`config.mk`:
```
export PLATFORM = ihp-sg13g2
export DESIGN_NAME = lfsr_share_ctrl
export DESIGN_NICKNAME = d
export VERILOG_FILES = /design/src/rtl/lfsr_pkg.sv /design/src/rtl/lfsr16_core.sv /design/src/rtl/lfsr_share_ctrl.sv
export SDC_FILE = /design/constraint.sdc
export NUM_CORES = 1
export LEC_CHECK = 0
export CORE_MARGIN = 25
export CORE_UTILIZATION = 46
export CTS_BUF_LIST = sg13g2_buf_8
export CTS_CLUSTER_SIZE = 5
export DETAILED_ROUTE_END_ITERATION = 10
export DONT_BUFFER_PORTS = 1
export PLACE_DENSITY = 0.63
export SLEW_MARGIN = 40
export SYNTH_ARGS = -nofsm -noshare
export SYNTH_HDL_FRONTEND = slang
export SYNTH_HIERARCHICAL = 1
export SYNTH_SLANG_ARGS = --single-unit
```
`constraint.sdc`:
```
create_clock -name CLK -period 2.13 [get_ports CLK]
set_input_delay 0.426 -clock CLK [delete_from_list [all_inputs] [get_ports CLK]]
set_output_delay 0.426 -clock CLK [all_outputs]
set_load 0.01 [all_outputs]
```
`src/rtl/lfsr_pkg.sv`:
```
// Shared types and helpers for the shared-LFSR random source.
package lfsr_pkg;

    localparam int unsigned      LFSR_W       = 16;
    localparam logic [15:0]      DEFAULT_SEED = 16'hACE1;
    localparam logic [15:0]      DEFAULT_TAPS = 16'hB400;

    typedef enum logic [1:0] {
        IDLE  = 2'd0,
        STEP  = 2'd1,
        GRANT = 2'd2
    } state_e;

    // One Galois step: shift right, fold the taps back in when bit 0 falls out.
    function automatic logic [LFSR_W-1:0] lfsr_next(input logic [LFSR_W-1:0] q,
                                                    input logic [LFSR_W-1:0] taps);
        return (q >> 1) ^ (q[0] ? taps : '0);
    endfunction

endpackage

```
`src/rtl/lfsr16_core.sv`:
```
// 16-bit Galois LFSR register: holds Q, steps or loads on request.
module lfsr16_core
    import lfsr_pkg::*;
#(
    parameter logic [LFSR_W-1:0] SEED = DEFAULT_SEED,
    parameter logic [LFSR_W-1:0] TAPS = DEFAULT_TAPS
) (
    input  logic              clk_i,
    input  logic              rst_ni,
    input  logic              step_i,
    input  logic              load_i,
    input  logic [LFSR_W-1:0] load_val_i,
    output logic [LFSR_W-1:0] q_o
);

    logic [LFSR_W-1:0] q_q, q_d;

    // Next Q: a load takes precedence over a step.
    always_comb begin
        q_d = q_q;
        if (load_i) begin
            q_d = load_val_i;
        end else if (step_i) begin
            q_d = lfsr_next(q_q, TAPS);
        end
    end

    // State register, seeded on reset.
    always_ff @(posedge clk_i or negedge rst_ni) begin
        if (!rst_ni) begin
            q_q <= SEED;
        end else begin
            q_q <= q_d;
        end
    end

    assign q_o = q_q;

endmodule

```
`src/rtl/lfsr_share_ctrl.sv`:
```
// Round-robin controller sharing one LFSR among NREQ requesters.
// Optional macro LFSR_PERIOD_CHECK_EN adds a period-wrap detector.
module lfsr_share_ctrl
    import lfsr_pkg::*;
#(
    parameter logic [LFSR_W-1:0] SEED  = DEFAULT_SEED,
    parameter int unsigned       NREQ  = 4,
    parameter int unsigned       STEPS = 1,
    parameter logic [LFSR_W-1:0] TAPS  = DEFAULT_TAPS
) (
    input  logic              CLK,
    input  logic              n_RESET,
    input  logic              en,
    input  logic [NREQ-1:0]   req,
    output logic [NREQ-1:0]   gnt,
    output logic [LFSR_W-1:0] rnd,
    input  logic              seed_we,
    input  logic [LFSR_W-1:0] seed_in,
    output logic              seed_err,
    output logic              period_wrap
);

    localparam int unsigned IDXW     = (NREQ > 1) ? $clog2(NREQ) : 1;
    localparam logic [3:0]  CNT_INIT = 4'(STEPS - 1);

    state_e            state_q, state_d;
    logic [IDXW-1:0]   rr_q, rr_d;
    logic [IDXW-1:0]   idx_q, idx_d;
    logic [3:0]        cnt_q, cnt_d;
    logic              seed_err_q, seed_err_d;

    logic              core_step;
    logic              core_load;
    logic [LFSR_W-1:0] core_load_val;
    logic [LFSR_W-1:0] q;

    logic              found;
    logic [IDXW-1:0]   pick;

    lfsr16_core #(
        .SEED (SEED),
        .TAPS (TAPS)
    ) u_core (
        .clk_i      (CLK),
        .rst_ni     (n_RESET),
        .step_i     (core_step),
        .load_i     (core_load),
        .load_val_i (core_load_val),
        .q_o        (q)
    );

    // Round-robin pick: first set request searching upward from rr_q with wrap.
    always_comb begin : arb
        int unsigned j;
        found = 1'b0;
        pick  = '0;
        j     = 0;
        for (int unsigned i = 0; i < NREQ; i++) begin
            j = 32'(rr_q) + i;
            if (j >= NREQ) begin
                j = j - NREQ;
            end
            if (!found && req[IDXW'(j)]) begin
                found = 1'b1;
                pick  = IDXW'(j);
            end
        end
    end

    // FSM next state, seed checking and LFSR control.
    always_comb begin
        state_d       = state_q;
        rr_d          = rr_q;
        idx_d         = idx_q;
        cnt_d         = cnt_q;
        seed_err_d    = 1'b0;
        core_step     = 1'b0;
        core_load     = 1'b0;
        core_load_val = SEED;
        case (state_q)
            IDLE: begin
                if (seed_we) begin
                    core_load = 1'b1;
                    if (seed_in == '0) begin
                        seed_err_d = 1'b1;
                    end else begin
                        core_load_val = seed_in;
                    end
                end else if (q == '0) begin
                    core_load = 1'b1;
                end else if (en && found) begin
                    idx_d   = pick;
                    cnt_d   = CNT_INIT;
                    state_d = STEP;
                end
            end
            STEP: begin
                core_step = 1'b1;
                if (cnt_q == '0) begin
                    state_d = GRANT;
                end else begin
                    cnt_d = cnt_q - 4'd1;
                end
            end
            GRANT: begin
                if (idx_q == IDXW'(NREQ - 1)) begin
                    rr_d = '0;
                end else begin
                    rr_d = idx_q + 1'b1;
                end
                state_d = IDLE;
            end
            default: state_d = IDLE;
        endcase
    end

    // Controller registers.
    always_ff @(posedge CLK or negedge n_RESET) begin
        if (!n_RESET) begin
            state_q    <= IDLE;
            rr_q       <= '0;
            idx_q      <= '0;
            cnt_q      <= '0;
            seed_err_q <= 1'b0;
        end else begin
            state_q    <= state_d;
            rr_q       <= rr_d;
            idx_q      <= idx_d;
            cnt_q      <= cnt_d;
            seed_err_q <= seed_err_d;
        end
    end

    // Grant and word are driven only during GRANT.
    always_comb begin
        gnt = '0;
        rnd = '0;
        if (state_q == GRANT) begin
            gnt[idx_q] = 1'b1;
            rnd        = q;
        end
    end

    assign seed_err = seed_err_q;

`ifdef LFSR_PERIOD_CHECK_EN
    logic [LFSR_W-1:0] seed_copy_q;
    logic [15:0]       per_cnt_q;
    logic              wrap_q;
    logic [LFSR_W-1:0] q_next_w;

    assign q_next_w = lfsr_next(q, TAPS);

    // Track steps since the last load; flag the step that lands back on the seed.
    always_ff @(posedge CLK or negedge n_RESET) begin
        if (!n_RESET) begin
            seed_copy_q <= SEED;
            per_cnt_q   <= '0;
            wrap_q      <= 1'b0;
        end else begin
            wrap_q <= 1'b0;
            if (core_load) begin
                seed_copy_q <= core_load_val;
                per_cnt_q   <= '0;
            end else if (core_step) begin
                if (q_next_w == seed_copy_q) begin
                    wrap_q    <= 1'b1;
                    per_cnt_q <= '0;
                end else begin
                    per_cnt_q <= per_cnt_q + 16'd1;
                end
            end
        end
    end

`ifndef SYNTHESIS
    // A maximal-length sequence must wrap after exactly 65535 steps.
    always_ff @(posedge CLK) begin
        if (n_RESET && core_step && !core_load && (q_next_w == seed_copy_q)) begin
            assert (per_cnt_q == 16'd65534)
                else $error("lfsr period wrap at count %0d", per_cnt_q);
        end
    end
`endif

    assign period_wrap = wrap_q;
`else
    assign period_wrap = 1'b0;
`endif

endmodule

```
==> results of run 1 <==
-- cells in the final DEF (no fill, tap or decap) --
cell and n:
nand2_1 12, or3_1 2, a21o_1 2, nand4_1 3, nand2_2 1, nor3_1 4
a21oi_1 13, buf_8 5, buf_1 8, and2_1 32, a22oi_1 1, mux2_1 11
nor2b_1 5, nor2_1 7, and2_2 1, inv_1 17, nand2b_1 6, xnor2_1 3
tielo 1, dfrbpq_1 27, or4_1 1, inv_8 1, mux2_2 3, or2_1 9
xor2_1 1, nor4_1 8, nor2_2 1, and3_1 1, a221oi_1 2, and4_2 1
nor4_2 2, o21ai_1 18
-- where the power goes --
| group | internal, mW | switching [mW] |
|---|---|---|
| clock network | 0.175 | 0.116 |
| logic | 0.377 | 0.418 |
| registers | 0.997 | 0.135 |
-- routing by layer --
metal / vias up / part of all wire [%]
Metal5: - / 0
Metal4: 0 / 2.2
Metal3: 35 / 43
Metal2: 611 / 55
Metal1: 722 / -
-- through the flow --
step / cell area, um^2 / instances
after floorplan: 3170 / 204
after global placement: 3070 / 203
after detailed placement: 3070 / 203
after CTS: 3190 / 209
after global routing: 3190 / 209
final: 3190 / 209
-- worst paths after layout --
path | startpoint | endpoint
max | u_core/q_o[11] | u_core/q_o[5]
min | cnt_q[3] | cnt_q[3]
max reg2reg | u_core/q_o[11] | u_core/q_o[5]
min reg2reg | cnt_q[3] | cnt_q[3]
max in group asynchronous | n_RESET | u_core/q_o[14]
min in group asynchronous | n_RESET | u_core/q_o[2]
-- layout make-up --
cell class,instances,share of cell area (%)
flip-flops and latches,27,41.4
clock inverters,1,0.171
repair buffers,8,1.82
multi-input cells,150,49.3
inverters,17,3.30
clock buffers,5,3.70
tie cells,1,0.227
-- critical path: stages, from the launching register on --
cell and delay (ps):
dfrbpq_1 200, inv_1 50, nor4_1 210, nand4_1 200
or3_1 210, nand2b_1 190, buf_1 180, buf_1 180
nor2_1 80, a21oi_1 70
-- sequential cells by signal, summed over array words and instances, names as in the netlist --
name and flops:
u_core/q_o 16, rr_q 2, seed_err 1, cnt_q 4
idx_q 2, state_q 2
-- logic make-up (layout without fill, tap and decap cells) --
group | Yosys count | count (layout) | share of synthesized area, %
simple gates | 96 | 96 | 28.8
compound gates | 36 | 36 | 10.9
flops | 27 | 27 | 41.8
buf+inv | 26 | 31 | 8.25
mux | 14 | 14 | 8.19
xor+xnor | 4 | 4 | 1.83
other cells | 1 | 1 | 0.229
==> impl_results.md, run 1 <==
- GPL Wtd Cong: 0.590
- Overall Power: 2.22 mW
- Clk sinks: 27
- Final HPWL DP: 5150 um
- Top cell type's share of synthesized area: 41.8%
- Iter 0 DRT Violations: 56
- Synth cell count leaders: 32 x and2_1, 27 x dfrbpq_1, 18 x o21ai_1
- Largest cells by area after synthesis: dfrbpq_1 42%, and2_1 9.2%, mux2_1 6.3%
- Die H: 133 um
- Clk root buf: buf_8
- Crit path time final: 1700 ps
- Worst clock skew: 2.42 ps
- Mapped Area: 3170 um^2
- Nature of the critical path endpoint: flop
- Critical path class: flop to flop
- Register area share after synthesis: 41.8%
- Post-Syn Nets: 228
- FF+latch count, synth: 27
- Tapcells: 0
- Clk buf depth: 2
- Worst setup margin: 431 ps
- Final setup TNS: 0 ps
- Die Area: 17,700 um^2
- Die Span X: 133 um
- Most common cell in the netlist: and2_1
- Synth Flop Type: dfrbpq_1
- Slew at the pin with the worst max-slew slack: 274 ps
- Clock Latency Late Sink: 140 ps
- CTS tree: built
- Metal2 WL: 3360 um
- Initial core utilization: 48.6%
- Pre-CTS setup slack: 476 ps
- Mapped Cells: 204
- Relative slew margins: 89.1%
- Multi-input logic area: 1570 um^2
- Port bufs: 0
- Reg2reg path depth: 9
- RSZ-0062 raised after global routing: no
- Synth area leader: dfrbpq_1
- Nets: 234
- Maximum clock frequency: 588 MHz
- Num rows: 21
- DRC Markers: 0
- Clock transition at the registers of the reported paths: 30 ps
- GRT Total Usage: 4.78%
- Vias in the first global route: 1,381
- Metal2 Use GR: 12.5%
- Layout cell share with drive strength beyond 1: 7.18%
- Max-fanout violation count: 0
- GRT Metal3 Usage: 7.20%
- FF+latch area: 1320 um^2
- CP max FO: 8
- MaxCap Viol Count: 0
- Ys Warns: 4
- # hold bufs at CTS: 0
- Leak pwr: 221 nW
- Post-DRT Antenna Nets: 0
- Post-Route WL: 6150 um
- ANT cells: 0
- Outcome: finished clean
- Initial antenna violation count: 0
- Max rail drop VDD: 0.00356 V
- Fillcell total: 391
- I/O pin count: 46
- Metal4 routed WL: 137 um
- Pin count of the biggest net entering global routing: 28
- Vias: 1,368
- Synth cell types: 34
- Avg Vias per Cell: 6.55
- Drt first pass iters: 4
- Smallest hold slack: 301 ps
- TritonCTS Buffers: 5
- GRT overflow: 0
- Final Util: 49.0%
- Internal reg-to-reg setup slack: 430 ps
- Metal4 Use GR: 0%
- GR peak layer: Metal2
- Final Hold Fails: 0
- Post-CTS setup buffers: 0
- Final worst-path cycle share: 79.8%
- Crit path DAT: 1720 ps
- Critical path launch point type: flop
- Data required, critical path: 2150 ps
- First-pass GRT wire length: 9230 um
- P per Cell Area: 695 nW/um^2
- Core Region: 6520 um^2
- Final Max Slew Viols: 0
- Drt wl/cell: 29.4 um
- WHS Path Cells: 2
- Syn Area/Cell: 15.5 um^2
- Final setup fails: 0
- Area Overhead vs Synth: 0.802%
- Min-Delay Path Class: flop to flop
- DR WL Metal3: 2650 um
- H-tree depth: 2
- CTS resizes: 0
(Power assumes the default switching activity.)
==> inputs of run 2 (changes only) <==
==> constraint.sdc (replaced) <==
create_clock -name CLK -period 1.6 [get_ports CLK]
set_input_delay 0.32 -clock CLK [delete_from_list [all_inputs] [get_ports CLK]]
set_output_delay 0.32 -clock CLK [all_outputs]
set_load 0.01 [all_outputs]
==> run 2 against run 1 <==
  * Cell area grew 1.5%
  * First-iteration DRC count increased by 61%
  * Count of clock-buffer cells in the layout is the same
  * Cell count increased by 0.96%
  * Clock skew about the same
  * Sequential power grew 34%
  * Fmax is 18% higher
  * Clock power up 36%
  * Critical path depth fell by 2
  * Critical path type unchanged
  * Critical endpoint is now u_core/q_o[4]
  * Highest routed layer unchanged
==> impl_results.md, run 2 (same netlist as run 1, synthesis figures left out) <==
- GPL Wtd Cong: 0.579 (was 0.590)
- Critical path class: flop to flop (unchanged)
- Clk buf depth: 2 (unchanged)
- Vias in the first global route: 1,410 (was 1,381)
- Worst clock skew: 2.10 ps (was 2.42 ps)
- Final Util: 49.7% (was 49.0%)
- Overall Power: 3.02 mW (was 2.22 mW)
- RSZ-0062 raised after global routing: no (unchanged)
- Max reg flops: 16 (unchanged)
- First-pass GRT wire length: 9820 um (was 9230 um)
- Clock Latency Late Sink: 150 ps (was 140 ps)
- Avg Vias per Cell: 6.61 (was 6.55)
- Final worst-path cycle share: 90.3% (was 79.8%)
- Nets: 236 (was 234)
- Metal4 routed WL: 93 um (was 137 um)
- Post-CTS setup buffers: 0 (unchanged)
- Core Region: 6520 um^2 (unchanged)
- Clock network fraction of total power: 13.1% (about the same)
- H-tree depth: 2 (unchanged)
- Final Hold Fails: 0 (unchanged)
- Final Max Slew Viols: 0 (unchanged)
- Pre-CTS setup slack: 171 ps (was 476 ps)
- Layout cell share with drive strength beyond 1: 8.53% (was 7.18%)
- Placed cell area: 3120 um^2 (was 3070 um^2)
- Maximum clock frequency: 692 MHz (was 588 MHz)
- Drt first pass iters: 4 (unchanged)
- CP startpoint: u_core/q_o[0] (was u_core/q_o[11])
- Die Area: 17,700 um^2 (unchanged)
- Critical path launch point type: flop (unchanged)
- P per Cell Area: 931 nW/um^2 (was 695 nW/um^2)
- Port bufs: 0 (unchanged)
- CTS tree: built (unchanged)
- Placed Instances: 205 (was 203)
- Post-Route WL: 6420 um (was 6150 um)
- I/O pin count: 46 (unchanged)
- Post-DRT Antenna Nets: 0 (unchanged)
- TritonCTS Buffers: 5 (unchanged)
- Metal2 WL: 3560 um (was 3360 um)
- Layout Cells excl Fill: 211 (was 209)
- Tapcells: 0 (unchanged)
- CP endpoint: u_core/q_o[4] (was u_core/q_o[5])
- P_sw: 0.911 mW (was 0.668 mW)
- Critical R2R Capture: u_core/q_o[4] (was u_core/q_o[5])
- Finished Cell Area: 3240 um^2 (was 3190 um^2)
- Slew at the pin with the worst max-slew slack: 220 ps (was 274 ps)
- Pin count of the biggest net entering global routing: 28 (unchanged)
- GRT overflow: 0 (unchanged)
- Int Power: 2.11 mW (was 1.55 mW)
- Final setup fails: 0 (unchanged)
- Reg power frac: 50.0% (was 51.1%)
- Max rail drop VDD: 0.00453 V (was 0.00356 V)
- Clk sinks: 27 (unchanged)
- Data required, critical path: 1630 ps (was 2150 ps)
- Iter 0 DRT Violations: 90 (was 56)
- Smallest hold slack: 271 ps (was 301 ps)
- # hold bufs at CTS: 0 (unchanged)
- Area Overhead vs Synth: 2.35% (was 0.802%)
- CP max FO: 6 (was 8)
- Worst r2r src: u_core/q_o[0] (was u_core/q_o[11])
- Clock transition at the registers of the reported paths: 30 ps (about the same)
- Relative slew margins: 91.2% (was 89.1%)
- Crit path time final: 1450 ps (was 1700 ps)
- Drt wl/cell: 30.4 um (was 29.4 um)
- Max-fanout violation count: 0 (unchanged)
- Num rows: 21 (unchanged)
- Crit path DAT: 1480 ps (was 1720 ps)
- Initial antenna violation count: 0 (unchanged)
- Internal reg-to-reg setup slack: 150 ps (was 430 ps)
- Die H: 133 um (unchanged)
- CTS resizes: 0 (unchanged)
- Reg2reg path depth: 7 (was 9)
- Logic pwr share: 36.9% (was 35.8%)
- Min-Delay Path Class: input port to asynchronous set/reset pin (was flop to flop)
- ANT cells: 0 (unchanged)
- Die Span X: 133 um (unchanged)
- Commonest non-fill, non-tap cell in the layout: and2_1 (unchanged)
- Leak pwr: 222 nW (was 221 nW)
- Final setup TNS: 0 ps (unchanged)
- Initial core utilization: 48.6% (unchanged)
- Sw frac: 30.2% (was 30.1%)
- MaxCap Viol Count: 0 (unchanged)
- Clk root buf: buf_8 (unchanged)
- DR WL Metal3: 2770 um (was 2650 um)
- Final HPWL DP: 5250 um (was 5150 um)
- Nature of the critical path endpoint: flop (unchanged)
- GRT Total Usage: 5.15% (was 4.78%)
- DR top layer: Metal4 (unchanged)
- Worst setup margin: 155 ps (was 431 ps)
- DRC Markers: 0 (unchanged)
- Outcome: finished clean (unchanged)
- Vias: 1,394 (was 1,368)
- Highest-count cells in the layout ignoring fill and taps: 32 x and2_1, 27 x dfrbpq_1, 18 x o21ai_1 (unchanged)
[run 2: worst max-delay path, cell delays in order, from the launching register on]
cell and delay, ps:
dfrbpq_1 260, inv_1 80, nor4_2 110, nand4_1 180, or3_1 210, nand2b_1 140
buf_1 170, mux2_1 180
[run 2: cell type report]
| type | instances | area [um^2] |
|---|---|---|
| tie cells | 1 | 7.26 |
| repair buffers | 10 | 107 |
| clock inverters | 1 | 5.44 |
| inverters | 17 | 105 |
| clock buffers | 5 | 118 |
| fillers | 372 | 3270 |
| multi-input cells | 150 | 1570 |
| flip-flops and latches | 27 | 1320 |
[run 2: power groups by stage]
| stage | Combinational (mW) | Clock, mW | Sequential [mW] |
|---|---|---|---|
| finish | 1.11 | 0.396 | 1.51 |
| global route | 1.24 | 0.431 | 1.54 |
| CTS | 1.12 | 0.406 | 1.51 |
| detailed placement | 1.11 | 0 | 1.52 |
| global placement | 1.09 | 0 | 1.51 |
| floorplan | 0.990 | 0 | 1.46 |
[run 2: worst min path at each step]
| stage | startpoint | slack (ps) | depth (start not counted) | endpoint |
|---|---|---|---|---|
| after global placement | cnt_q[3] | 290 | 2 | cnt_q[3] |
| after CTS | n_RESET | 280 | 0 | u_core/q_o[1] |
| final | n_RESET | 270 | 0 | u_core/q_o[1] |
| after detailed placement | cnt_q[3] | 300 | 2 | cnt_q[3] |
| after floorplan | cnt_q[3] | 270 | 2 | cnt_q[3] |
| after global routing | n_RESET | 270 | 0 | u_core/q_o[2] |
[run 2: per-layer routing]
layer / up-vias / track usage (%)
Metal1: 722 / -
Metal2: 649 / 13.3
Metal3: 23 / 7.95
Metal4: 0 / 0
Metal5: - / 0
==> inputs of run 3 (changes only) <==
--- a/config.mk
+++ b/config.mk
@@ -5,6 +5,7 @@
 export SDC_FILE = /design/constraint.sdc
 export NUM_CORES = 1
 export LEC_CHECK = 0
+export ABC_AREA = 1
 export CORE_MARGIN = 25
 export CORE_UTILIZATION = 46
 export CTS_BUF_LIST = sg13g2_buf_8
==> run 3 against run 2 <==
  * Global-route usage fell by 0.22 points
  * Fmax increased by 1.4%
  * Cell count grew 43%
  * Die area grew 7.7%
  * First-iteration DRC count decreased by 41%
  * Hold slack improved by 2.0 ps
  * Worst setup slack improved by 20 ps
  * Critical path type unchanged
  * Register-to-register slack improved by 20 ps
  * Sequential power shrank 7%
  * Cell area grew 13%
  * Sequential share of layout area down 4.6 points
  * Via count increased by 23%
==> impl_results.md, run 3 <==
- Outcome: finished clean (unchanged)
- FF+latch count, synth: 27 (unchanged)
- Drt wl/cell: 22.4 um (was 30.4 um)
- Ys Warns: 4 (unchanged)
- Clk root buf: buf_8 (unchanged)
- Die Span X: 138 um (was 133 um)
- Die H: 138 um (was 133 um)
- Final worst-path cycle share: 89.1% (was 90.3%)
- Maximum clock frequency: 702 MHz (was 692 MHz)
- GPL Wtd Cong: 0.555 (was 0.579)
- Most common cell in the netlist: nand2_1 (was and2_1)
- Leak pwr: 234 nW (was 222 nW)
- Worst setup margin: 175 ps (was 155 ps)
- Pre-CTS setup slack: 169 ps (was 171 ps)
- DRC Markers: 0 (unchanged)
- Clk sinks: 27 (unchanged)
- Syn Area/Cell: 12.2 um^2 (was 15.5 um^2)
- Mapped Cells: 291 (was 204)
- Max rail drop VDD: 0.00796 V (was 0.00453 V)
- Final Util: 50.2% (was 49.7%)
- Vias in the first global route: 1,789 (was 1,410)
- Max reg flops: 16 (unchanged)
- Slew at the pin with the worst max-slew slack: 271 ps (was 220 ps)
- # hold bufs at CTS: 0 (unchanged)
- Nature of the critical path endpoint: flop (unchanged)
- Final setup fails: 0 (unchanged)
- Synth cell count leaders: 78 x nand2_1, 34 x nor2_1, 33 x inv_1 (was 32 x and2_1, 27 x dfrbpq_1, 18 x o21ai_1)
- Clock Latency Late Sink: 140 ps (was 150 ps)
- Initial core utilization: 49.0% (was 48.6%)
- Register area share after synthesis: 37.1% (was 41.8%)
- TritonCTS Buffers: 5 (unchanged)
- Num rows: 22 (was 21)
- Final HPWL DP: 5610 um (was 5250 um)
- Drt first pass iters: 4 (unchanged)
- Crit path time final: 1430 ps (was 1450 ps)
- Final Hold Fails: 0 (unchanged)
- Max-fanout violation count: 0 (unchanged)
- H-tree depth: 2 (unchanged)
- ANT cells: 0 (unchanged)
- Synth area leader: dfrbpq_1 (unchanged)
- GRT overflow: 0 (unchanged)
- RSZ-0062 raised after global routing: no (unchanged)
- CP max FO: 8 (was 6)
- Iter 0 DRT Violations: 53 (was 90)
- Layout cell share with drive strength beyond 1: 8.28% (was 8.53%)
- I/O pin count: 46 (unchanged)
- Post-CTS setup buffers: 0 (unchanged)
- Synth cell types: 24 (was 34)
- Data required, critical path: 1620 ps (was 1630 ps)
- Pin count of the biggest net entering global routing: 28 (unchanged)
- P per Cell Area: 793 nW/um^2 (was 931 nW/um^2)
- Post-Syn Nets: 315 (was 228)
- Die Area: 19,000 um^2 (was 17,700 um^2)
- Largest cells by area after synthesis: dfrbpq_1 37%, nand2_1 16%, nor2_1 6.9% (was dfrbpq_1 42%, and2_1 9.2%, mux2_1 6.3%)
- Final setup TNS: 0 ps (unchanged)
- Post-DRT Antenna Nets: 0 (unchanged)
- Crit path DAT: 1450 ps (was 1480 ps)
- Top cell type's share of synthesized area: 37.1% (was 41.8%)
- Clk buf depth: 2 (unchanged)
- First-pass GRT wire length: 10,900 um (was 9820 um)
- GRT Total Usage: 4.94% (was 5.15%)
- Highest-count cells in the layout ignoring fill and taps: 78 x nand2_1, 34 x inv_1, 34 x nor2_1 (was 32 x and2_1, 27 x dfrbpq_1, 18 x o21ai_1)
- Worst clock skew: 2.71 ps (was 2.10 ps)
- Mapped Area: 3560 um^2 (was 3170 um^2)
- Vias: 1,714 (was 1,394)
- Reg2reg path depth: 12 (was 7)
- Nets: 327 (was 236)
- Area Overhead vs Synth: 2.50% (was 2.35%)
- Smallest hold slack: 273 ps (was 271 ps)
- Post-Route WL: 6780 um (was 6420 um)
- CTS tree: built (unchanged)
- Critical path class: flop to flop (unchanged)
- Commonest non-fill, non-tap cell in the layout: nand2_1 (was and2_1)
- MaxCap Viol Count: 0 (unchanged)
- Overall Power: 2.89 mW (was 3.02 mW)
- Clock transition at the registers of the reported paths: 30 ps (about the same)
- Tapcells: 0 (unchanged)
- Synth Flop Type: dfrbpq_1 (unchanged)
- Avg Vias per Cell: 5.68 (was 6.61)
- Relative slew margins: 89.2% (was 91.2%)
- Min-Delay Path Class: input port to asynchronous set/reset pin (unchanged)
- Critical path launch point type: flop (unchanged)
- Port bufs: 0 (unchanged)
- Initial antenna violation count: 0 (unchanged)
- Core Region: 7260 um^2 (was 6520 um^2)
- Final Max Slew Viols: 0 (unchanged)
run 3: cells by family after synthesis:
family | after synthesis | synth area share [%]
compound gates | 10 | 2.55
xor+xnor | 6 | 2.45
buf+inv | 44 | 9.63
flops | 27 | 37.1
other cells | 1 | 0.204
simple gates | 203 | 48.0
run 3: cell type report:
cell class                 count  area (um^2)
clock buffer                   5          118
clock inverter                 1         5.44
fill                         471         3610
inverter                      36          212
multi-input combinational    219         1890
sequential                    27         1320
tie                            1         7.26
timing repair buffer          13         96.2
run 3: what timing repair did:
| item | CTS | global route |
|---|---|---|
| resized for setup | 0 | 1 |
| endpoints found under the setup margin | 0 | 3 |
| endpoints found under the hold margin | 0 | 0 |
run 3: power breakdown:
part,switching [mW],internal (mW)
logic,0.661,0.439
registers,0.132,1.27
clock network,0.160,0.233
total,0.953,1.94
run 3: final timing paths:
| check | start | end | slack [ps] |
|---|---|---|---|
| worst max-delay path | u_core/q_o[15] | u_core/q_o[4] | 170 |
| worst max register to register | u_core/q_o[15] | u_core/q_o[4] | 170 |
| max in group asynchronous | n_RESET | state_q[0] | 1300 |
| min in group CLK | idx_q[0] | idx_q[0] | 300 |
| worst min register to register | idx_q[0] | idx_q[0] | 300 |
| worst min-delay path | n_RESET | seed_err | 270 |
run 3: worst max-delay path: stages, from the launching register on:
cell	delay, ps
dfrbpq_1	180
inv_1	70
nor2_1	70
nand2_1	60
nor2_1	120
nand2_1	110
nor2_1	100
nor2_1	60
inv_1	90
buf_1	160
buf_2	140
nand2_1	80
nand3_1	60
run 3: per-layer routing:
| layer | wire [um] | up-vias | track usage, % |
|---|---|---|---|
| Metal3 | 3180 | 10 | 8.16 |
| Metal4 | 36 | 0 | 0 |
| Metal1 | - | 937 | - |
| Metal5 | 0 | - | 0 |
| Metal2 | 3560 | 767 | 12.0 |
run 3: stage by stage:
step,cell area [um^2],cells
2_1_floorplan,3560,291
3_3_place_gp,3530,296
3_5_place_dp,3530,296
4_1_cts,3650,302
5_1_grt,3650,302
6_report,3650,302
